File: src/rtl/d_mem_port_arb.sv
// -----------------------------------------------------------------------------
// d_mem_port_arb
//
// Round-robin arbiter sharing one synchronous-read data-memory port (1-cycle
// read latency) among NUM_REQ requesters. The memory-side port is driven
// combinationally from the current winner. Registered read data is routed
// back to the requester that issued the read. A requester may take an
// exclusive lock for read-modify-write sequences. The lock is force-released
// after LOCK_MAX cycles.
//
// Ports
//   clock, rst_n      core clock, asynchronous active-low reset
//   req_valid/wr/lock per-requester request, write select, lock request
//   req_addr          NUM_REQ x AW word addresses, requester i at [i*AW +: AW]
//   req_byteen        NUM_REQ x 4 byte enables (writes only)
//   req_data          NUM_REQ x 32 write data
//   req_ready         one-hot grant; an access is accepted on valid & ready
//   rsp_valid         one-cycle pulse: read data on rsp_data belongs to i
//   rsp_data          shared read-data bus, qualified by rsp_valid
//   lock_expired      one-cycle pulse on a forced lock release
//   mem_*             memory port (address, byte enables, write data,
//                     read/write enables, read data mem_q)
// -----------------------------------------------------------------------------
module d_mem_port_arb #(
  parameter int NUM_REQ  = 4,
  parameter int AW       = 12,
  parameter int LOCK_MAX = 16
) (
  input  logic                  clock,
  input  logic                  rst_n,
  input  logic [NUM_REQ-1:0]    req_valid,
  input  logic [NUM_REQ-1:0]    req_wr,
  input  logic [NUM_REQ-1:0]    req_lock,
  input  logic [NUM_REQ*AW-1:0] req_addr,
  input  logic [NUM_REQ*4-1:0]  req_byteen,
  input  logic [NUM_REQ*32-1:0] req_data,
  output logic [NUM_REQ-1:0]    req_ready,
  output logic [NUM_REQ-1:0]    rsp_valid,
  output logic [31:0]           rsp_data,
  output logic                  lock_expired,
  output logic [AW-1:0]         mem_address,
  output logic [3:0]            mem_byteena,
  output logic [31:0]           mem_data,
  output logic                  mem_rden,
  output logic                  mem_wren,
  input  logic [31:0]           mem_q
);

  localparam int IW = (NUM_REQ > 1) ? $clog2(NUM_REQ) : 1;
  localparam int CW = $clog2(LOCK_MAX + 1);

  typedef enum logic {S_IDLE, S_LOCKED} state_t;

  state_t          state_q, state_d;
  logic [IW-1:0]   rr_ptr_q, rr_ptr_d;
  logic [IW-1:0]   owner_q, owner_d;
  logic [CW-1:0]   lock_cnt_q, lock_cnt_d;
  logic            rd_pend_q;
  logic [IW-1:0]   rd_id_q;

  logic            rr_found;
  logic [IW-1:0]   rr_winner;
  logic [IW:0]     scan_idx;
  logic            grant_vld;
  logic [IW-1:0]   grant_id;
  logic            expire;

  function automatic logic [IW-1:0] next_id(input logic [IW-1:0] id);
    return (id == IW'(NUM_REQ - 1)) ? '0 : id + 1'b1;
  endfunction

  // First valid requester scanning upward from rr_ptr with wrap.
  always_comb begin
    // NOTE: every variable gets a default before any conditional assignment,
    // so no path leaves it unassigned and no latch is inferred.
    rr_found  = 1'b0;
    rr_winner = '0;
    scan_idx  = '0;
    for (int i = 0; i < NUM_REQ; i++) begin
      scan_idx = {1'b0, rr_ptr_q} + (IW+1)'(i);
      if (scan_idx >= (IW+1)'(NUM_REQ)) scan_idx = scan_idx - (IW+1)'(NUM_REQ);
      if (!rr_found && req_valid[scan_idx[IW-1:0]]) begin
        rr_found  = 1'b1;
        rr_winner = scan_idx[IW-1:0];
      end
    end
  end

  // Grant decision. While locked only the owner may win. The expiry cycle
  // grants nobody so the forced release is clean.
  always_comb begin
    grant_vld = 1'b0;
    grant_id  = rr_winner;
    expire    = 1'b0;
    case (state_q)
      S_IDLE:   grant_vld = rr_found;
      S_LOCKED: begin
        if (lock_cnt_q == CW'(LOCK_MAX)) begin
          expire = 1'b1;
        end else begin
          grant_id  = owner_q;
          grant_vld = req_valid[owner_q];
        end
      end
      default: ;
    endcase
    // Keep the port and grants quiet while reset is held.
    grant_vld = grant_vld & rst_n;
  end

  // State register.
  always_ff @(posedge clock or negedge rst_n) begin
    if (!rst_n) begin
      state_q    <= S_IDLE;
      rr_ptr_q   <= '0;
      owner_q    <= '0;
      lock_cnt_q <= '0;
      rd_pend_q  <= 1'b0;
      rd_id_q    <= '0;
    end else begin
      // NOTE: sequential state uses non-blocking assignments so every flop
      // samples pre-edge values regardless of statement order.
      state_q    <= state_d;
      rr_ptr_q   <= rr_ptr_d;
      owner_q    <= owner_d;
      lock_cnt_q <= lock_cnt_d;
      rd_pend_q  <= grant_vld & ~req_wr[grant_id];
      rd_id_q    <= grant_id;
    end
  end

  // Next-state logic.
  always_comb begin
    state_d    = state_q;
    rr_ptr_d   = rr_ptr_q;
    owner_d    = owner_q;
    lock_cnt_d = lock_cnt_q;
    case (state_q)
      S_IDLE: begin
        if (grant_vld) begin
          rr_ptr_d = next_id(grant_id);
          if (req_lock[grant_id]) begin
            state_d    = S_LOCKED;
            owner_d    = grant_id;
            lock_cnt_d = CW'(1);
          end
        end
      end
      S_LOCKED: begin
        if (expire) begin
          state_d    = S_IDLE;
          rr_ptr_d   = next_id(owner_q);
          lock_cnt_d = '0;
        end else if (!req_lock[owner_q]) begin
          // The owner's access in this cycle, if any, is still granted.
          state_d    = S_IDLE;
          lock_cnt_d = '0;
        end else begin
          lock_cnt_d = lock_cnt_q + 1'b1;
        end
      end
      default: state_d = S_IDLE;
    endcase
  end

  // Outputs: memory port from the winner, read return from the pending slot.
  always_comb begin
    req_ready    = '0;
    mem_address  = '0;
    mem_byteena  = '0;
    mem_data     = '0;
    mem_rden     = 1'b0;
    mem_wren     = 1'b0;
    rsp_valid    = '0;
    rsp_data     = '0;
    lock_expired = expire;
    if (grant_vld) begin
      req_ready[grant_id] = 1'b1;
      mem_address         = req_addr[grant_id*AW +: AW];
      mem_data            = req_data[grant_id*32 +: 32];
      mem_wren            = req_wr[grant_id];
      mem_rden            = ~req_wr[grant_id];
      mem_byteena         = req_wr[grant_id] ? req_byteen[grant_id*4 +: 4] : 4'h0;
    end
    if (rd_pend_q) begin
      rsp_valid[rd_id_q] = 1'b1;
      rsp_data           = mem_q;
    end
  end

endmodule
File: config.mk
export PLATFORM = ihp-sg13g2
export DESIGN_NAME = d_mem_port_arb
export DESIGN_NICKNAME = d
export VERILOG_FILES = /design/src/rtl/d_mem_port_arb.sv
export SDC_FILE = /design/constraint.sdc
export NUM_CORES = 1
export LEC_CHECK = 0
export BUFFER_PORTS_ARGS = -buffer_cell sg13g2_buf_2
export CAP_MARGIN = 10
export CORE_MARGIN = 20
export CORE_UTILIZATION = 41
export CTS_BUF_LIST = sg13g2_buf_4
export DETAILED_ROUTE_END_ITERATION = 10
export GPL_ROUTABILITY_DRIVEN = 0
export PLACE_DENSITY = 0.89
export SYNTH_ARGS = -nofsm -noshare
export SYNTH_HDL_FRONTEND = slang
export SYNTH_SLANG_ARGS = --single-unit
File: constraint.sdc
create_clock -name clock -period 2.6 [get_ports clock]
set_input_delay 0.26 -clock clock [delete_from_list [all_inputs] [get_ports clock]]
set_output_delay 0.26 -clock clock [all_outputs]
set_load 0.1 [all_outputs]
==> results of run 1 <==
[flip-flops by register name, indices dropped and copies added (netlist names)]
register	flops
lock_cnt_q	5
owner_q	2
rd_id_q	2
rd_pend_q	1
rr_ptr_q	2
state_q	1
[how the worst max path moves through the flow]
stage | start | to
after floorplan | lock_cnt_q[0] | req_ready[0]
after global placement | req_valid[0] | mem_address[11]
after detailed placement | req_valid[0] | mem_address[11]
after CTS | rr_ptr_q[1] | mem_address[11]
after global routing | rr_ptr_q[1] | mem_address[11]
final | rr_ptr_q[1] | mem_data[9]
[worst register-to-register path: stages (launching register included)]
cell and delay, ps:
dfrbpq_1 240, mux2_1 190, a221oi_1 250, mux2_1 260, buf_1 240, mux4_1 330, and2_1 130, a221oi_1 140
[stage by stage]
| stage | hold WS [ps] | power, mW | utilization, % | setup WS, ps |
|---|---|---|---|---|
| 2_1_floorplan | 285 | 3.60 | - | 433 |
| 3_3_place_gp | 305 | 4.74 | 78.7 | 508 |
| 3_5_place_dp | 310 | 4.85 | 78.7 | 464 |
| 4_1_cts | 323 | 4.94 | 79.2 | 313 |
| 5_1_grt | 340 | 5.08 | 79.2 | 188 |
| 6_report | 331 | 4.95 | 79.2 | 315 |
[routing by layer]
| metal | wire, µm | vias to the layer above | part of all wire, % |
|---|---|---|---|
| Metal1 | - | 1762 | - |
| Metal2 | 12000 | 1766 | 50 |
| Metal5 | 0 | - | 0 |
| Metal3 | 10700 | 194 | 45 |
| Metal4 | 1180 | 0 | 4.9 |
[area by class of cell]
cell class | instances | share of cell area (%)
Multi-Input combinational cell | 228 | 42.6
Inverter | 10 | 0.638
Clock buffer | 3 | 0.510
Timing Repair Buffer | 364 | 48.8
Sequential cell | 13 | 7.46
Clock inverter | 1 | 0.0638
[cells in the final DEF, fill, tap and decap left out, types with 5 or more instances in the layout]
cell type and n:
a21oi_1 13, a22oi_1 5, and2_1 83, buf_1 29, buf_16 25, buf_2 309
dfrbpq_1 13, inv_1 11, mux2_1 19, mux4_1 47, nand2_1 13, nand2b_1 5
nand3_1 10, nor2_1 9
[cells by family (layout without fill, tap and decap cells)]
family	count (synthesis)	in the layout	share of synthesized area, %
simple gates	135	135	26.4
xor+xnor	2	2	0.631
buf+inv	36	378	7.25
compound gates	25	25	5.48
mux	66	66	46.4
flops	13	13	13.8
[power by group through the flow]
| stage | Combinational [mW] | Clock [mW] | Sequential (mW) |
|---|---|---|---|
| floorplan | 3.17 | 0 | 0.422 |
| global placement | 4.29 | 0 | 0.453 |
| detailed placement | 4.39 | 0 | 0.458 |
| CTS | 4.40 | 0.0865 | 0.455 |
| global route | 4.53 | 0.0915 | 0.466 |
| finish | 4.41 | 0.0865 | 0.456 |
==> impl_results.md, run 1 <==
- Outcome: completed
- CTS Buf Count: 3
- Post-route cell area: roughly 8500 µm²
- Comb power frac: between 80 and 90%
- Skew final: 4.90 ps
- Final setup fails: 0
- CP Max Fanout: 8
- Critical-path cell list: mux2_1, a221oi_1, mux2_1, buf_2, buf_4, mux4_1, and2_1, buf_16
- First drt pass iteration count: 4
- Slew margin rel.: 86.5%
- Most common cell in the netlist: and2_1
- Crit path buffers/inverters: 3
- Largest net degree at the start of global routing: 9
- Htree depth: 1
- Metal3 Usage GRT: between 20% and 30%
- Worst r2r path cells: 7
- Cell family with most CP delay: multiplexers
- Post-route DRC: 0
- Leading cell types by count after synthesis: and2_1 (83), mux4_1 (47), mux2_1 (19), buf_1 (14)
- Yosys synthesis warning count: 1
- Final min period: 2280 ps
- Largest cells by area after synthesis: mux4_1 (39%), and2_1 (16%), dfrbpq_1 (14%)
- Critical path endpoint category: output port
- First-pass GRT wire length: 32.9 mm
- Placed instance area: 8490 µm²
- Clock-pin slew on the worst setup and hold paths: 50 ps
- Area delta synth->final: 85.4%
- Fin cells: between 600 and 700
- Startpoint Class: register
- Net switching power: 2.57 mW
- GR peak layer: Metal2
- ANT nets after route: 0
- Sequential fraction of the synthesis area: 13.8%
- Num rows: 27
- Hold buffers post-CTS: 0
- Setup Buffers After CTS: 0
- Worst Path Arrival: slightly above 2000 ps
- FF-to-FF End: lock_cnt_q[4]
- Net Count, Synth: between 500 and 600
- Netlist Area Pre-Place: 4600 µm²
- Pwr dens: around 580 nW/µm²
- Data required, critical path: 2340 ps
- Nets: about 860
- Worst-margin pin slew: around 340 ps
- Crit-path max cell delay: 260 ps
- RSZ-0062 raised after global routing: no
- Grt Metal2 use: 36.1%
- DP HPWL: 21.9 mm
- Max IR drop VDD: between 6000 and 7000 µV
- Die Wd: 146 µm
- Post-synth top area share: 38.9%
- Critical path type: register to output port
- Tapcell count: 0
- Vias: 3,722
- Num ports: ~330
- Seq cells post-synth: 13
- Full die area: 21,300 µm²
- GRT overflow: 0
- Multi-input gate area in the final layout: 3630 µm²
- # diodes: 0
- Number of global-route vias before repair: 3,713
- Mapped Avg Cell Area: 16.6 µm²
- Synth Instances: 277
- Vias/cell: ~6
- Fmax: 438 MHz
- Maxcap violations: 0
- Max Slew Vio Count: 0
- Die Ht: roughly 150 µm
- Initial antenna violation count: 0
- Setup TNS: 0 ps
- Final WL: about 24 mm
- CORE AREA: 10,800 µm²
- Skew-Pair Late Insertion Delay: 170 ps
- Final cycle utilization of the critical path: 87.9%
- Largest area contributor in the netlist: mux4_1
- Starting DRC count in detailed routing: 275
- Root Buffer: buf_4
- Deepest clock path buffer count: 2
- Pleak: around 250 nW
- CP Depth: 8
- Net Sw Frac: 51.8%
- PostCTS Resize Cnt: 0
- Fin. Hold Viols: 0
- Number of library cell types mapped by synthesis: 27
- R2R Setup Slk: 690 ps
- CTS tree: done
- PortBufs: 328
- Grt Metal4 use: 0.995%
- Initial core utilization: 42.7%
- CTS sink count: 13
- Min-delay src: lock_cnt_q[4]
- RR Startpoint: rr_ptr_q[1]
- Post-synth top flop: dfrbpq_1
- CP max stage cell: mux2_1
- Reg area: 637 µm²
- Routed length per instance: 38.5 µm
- HP Class: register to register
- Worst Hold Depth: 2
- Filler cells: 418
- Gr usage total: 14.4%
- Register share of total power: 9.2%
- Max-fanout violation count: 0
- Layout cell share with drive strength beyond 1: 55.1%
- DP Cell Count: 615
- Clk pwr share: under 10%
- Pint: 2.39 mW
- Most frequent CP cell: mux2_1
- Hold Path End: lock_cnt_q[4]
Power figures use the tool's default switching activity.
==> inputs of run 2 (changes only) <==
--- a/config.mk
+++ b/config.mk
@@ -7,7 +7,6 @@
 export LEC_CHECK = 0
 export BUFFER_PORTS_ARGS = -buffer_cell sg13g2_buf_2
 export CAP_MARGIN = 10
-export CORE_MARGIN = 20
 export CORE_UTILIZATION = 41
 export CTS_BUF_LIST = sg13g2_buf_4
 export DETAILED_ROUTE_END_ITERATION = 10
==> run 2 against run 1 <==
  * Worst hold slack worse by 4.1 ps
  * Maximum frequency shrank 6.5%
  * Global-route usage increased by 0.33 points
  * First-iteration DRC count grew 3.3%
  * Sequential cell count is the same
  * Die area down 6.7%
  * Cell count down 0.16%
  * Design area increased by 0.60%
  * Non-clock buffer count decreased by 1
  * Clock-buffer cell count stayed put
  * Wire length is 4.4% lower
  * Highest routed layer unchanged
==> impl_results.md, run 2 (synthesis results as in run 1) <==
- Register share of total power: 9.2%
- Outcome: completed
- Final WL: 22.8 mm
- Max Slew Vio Count: 0
- Setup TNS: 0 ps
- Metal4 WL post-DR: ~1.3 mm
- Tapcell count: 0
- Maxcap violations: 0
- Worst Path Arrival: about 2200 ps
- Skew final: between 0.6 and 0.7 ps
- Nets: between 800 and 900
- Final min period: 2440 ps
- Startpoint Class: register
- Full die area: 19,900 µm²
- Critical path type: register to output port
- Worst-margin pin slew: 419 ps
- Net Sw Frac: about 51%
- Htree depth: 1
- RSZ-0062 raised after global routing: no
- CP max stage cell: mux2_1
- Initial core utilization: a little over two fifths
- Clk pwr share: 1.8%
- Pint: about 2.4 mW
- Initial antenna violation count: 0
- Crit-path max cell delay: 300 ps
- Pwr dens: just under 600 nW/µm²
- Post-route DRC: 0
- First drt pass iteration count: 4
- First-pass GRT wire length: 31.2 mm
- Starting DRC count in detailed routing: 284
- Metal3 Wirelength: around 10 mm
- PostCTS Resize Cnt: 0
- Net switching power: 2.56 mW
- Root Buffer: buf_4
- Num ports: 329
- Hold buffers post-CTS: 0
- CTS tree: done
- Fin. Hold Viols: 0
- Vias: 3,633
- Most common cell after layout, fill and taps aside: buf_2
- Final setup fails: 0
- CP Max Fanout: 8
- Area delta synth->final: 86.5%
- # diodes: 0
- Routed length per instance: 36.9 µm
- Max-fanout violation count: 0
- Layout cell share with drive strength beyond 1: 55.8%
- Fmax: 409 MHz
- Max reg flops: 5
- Max IR drop VDD: 5940 µV
- Skew-Pair Late Insertion Delay: roughly 180 ps
- Comb power frac: 89.0%
- Largest Register: lock_cnt_q
- Critical-path cell list: mux2_1, a221oi_1, mux2_1, buf_2, buf_1, mux4_1, and2_1, buf_16
- Clock-pin slew on the worst setup and hold paths: 50 ps
- CORE AREA: 10,800 µm²
- PortBufs: 328
- Die Ht: 141 µm
- GRT overflow: 0
- Setup Buffers After CTS: 0
- Most frequent cells in the layout: buf_2 (311), and2_1 (83), mux4_1 (47)
- HP Class: register to register
- Vias/cell: around 6
- Gr usage total: 14.7%
- Number of global-route vias before repair: 3,724
- Num rows: 27
- Most frequent CP cell: mux2_1
- Data required, critical path: 2340 ps
- Slew margin rel.: 83.3%
- CTS sink count: 13
- DP HPWL: 20.9 mm
- Critical path endpoint category: output port
- ANT nets after route: 0
- CTS Buf Count: 3
- Largest net degree at the start of global routing: 9
- Wire length on Metal2: 11.6 mm
- Worst hold slack: between 300 and 400 ps
- Pleak: between 200 and 250 nW
- Die Wd: 141 µm
- Final cycle utilization of the critical path: a little over nine tenths
- Deepest clock path buffer count: 2
[run 2: cell types whose count changed in the layout (fill, tap and decap cells not counted)]
cell | previous run | this run
buf_1 | 29 | 24
buf_2 | 309 | 311
buf_16 | 25 | 26
buf_8 | 0 | 1
[run 2: layout make-up]
cell class	count	area [µm²]
fillers	410	2190
repair buffers	363	4210
flip-flops and latches	13	637
multi-input cells	228	3630
clock inverters	1	5.44
clock buffers	3	43.5
inverters	10	54.4
[run 2: metrics by stage]
step / power [mW] / util (%) / worst slack (ps) / cell area (µm²) / cells
after CTS: 4.98 / 79.7 / 129 / 8590 / 618
final: 4.98 / 79.7 / 157 / 8590 / 618
after global routing: 5.14 / 79.7 / 23.2 / 8590 / 618
after detailed placement: 4.89 / 79.2 / 274 / 8540 / 614
after floorplan: 3.60 / - / 433 / 4600 / 277
after global placement: 4.79 / 79.2 / 396 / 8540 / 614
[run 2: power groups by stage]
stage | Clock [mW] | Sequential [mW] | Combinational, mW
final | 0.0873 | 0.459 | 4.44
after global routing | 0.0937 | 0.469 | 4.57
after CTS | 0.0877 | 0.459 | 4.43
after detailed placement | 0 | 0.461 | 4.42
after global placement | 0 | 0.456 | 4.33
after floorplan | 0 | 0.422 | 3.17
[run 2: critical path: cells and delay by family, from the launching register on]
| kind | cells | cell delay [ps] |
|---|---|---|
| muxes | 3 | 770 |
| buffers and inverters | 3 | 580 |
| AOI/OAI and AO/OA | 1 | 280 |
| DFF | 1 | 230 |
| and+or+nand+nor | 1 | 130 |
[run 2: metal layers]
| layer | vias up | GRT usage [%] | part of all wire [%] |
|---|---|---|---|
| Metal5 | - | 0 | 0 |
| Metal4 | 0 | 1.69 | 5.8 |
| Metal1 | 1761 | - | - |
| Metal2 | 1702 | 37.2 | 51 |
| Metal3 | 170 | 22.0 | 43 |
[run 2: final timing paths]
check                               from             to  slack (ps)  cells after the start
min                        lock_cnt_q[4]  lock_cnt_q[4]         330                      1
max                          rr_ptr_q[1]   mem_data[15]         160                      8
max in group asynchronous          rst_n      rd_pend_q        1810                      3
min in group asynchronous          rst_n     owner_q[1]         490                      2
min reg2reg                lock_cnt_q[4]  lock_cnt_q[4]         330                      1
max reg2reg                  rr_ptr_q[1]  lock_cnt_q[4]         600                      8
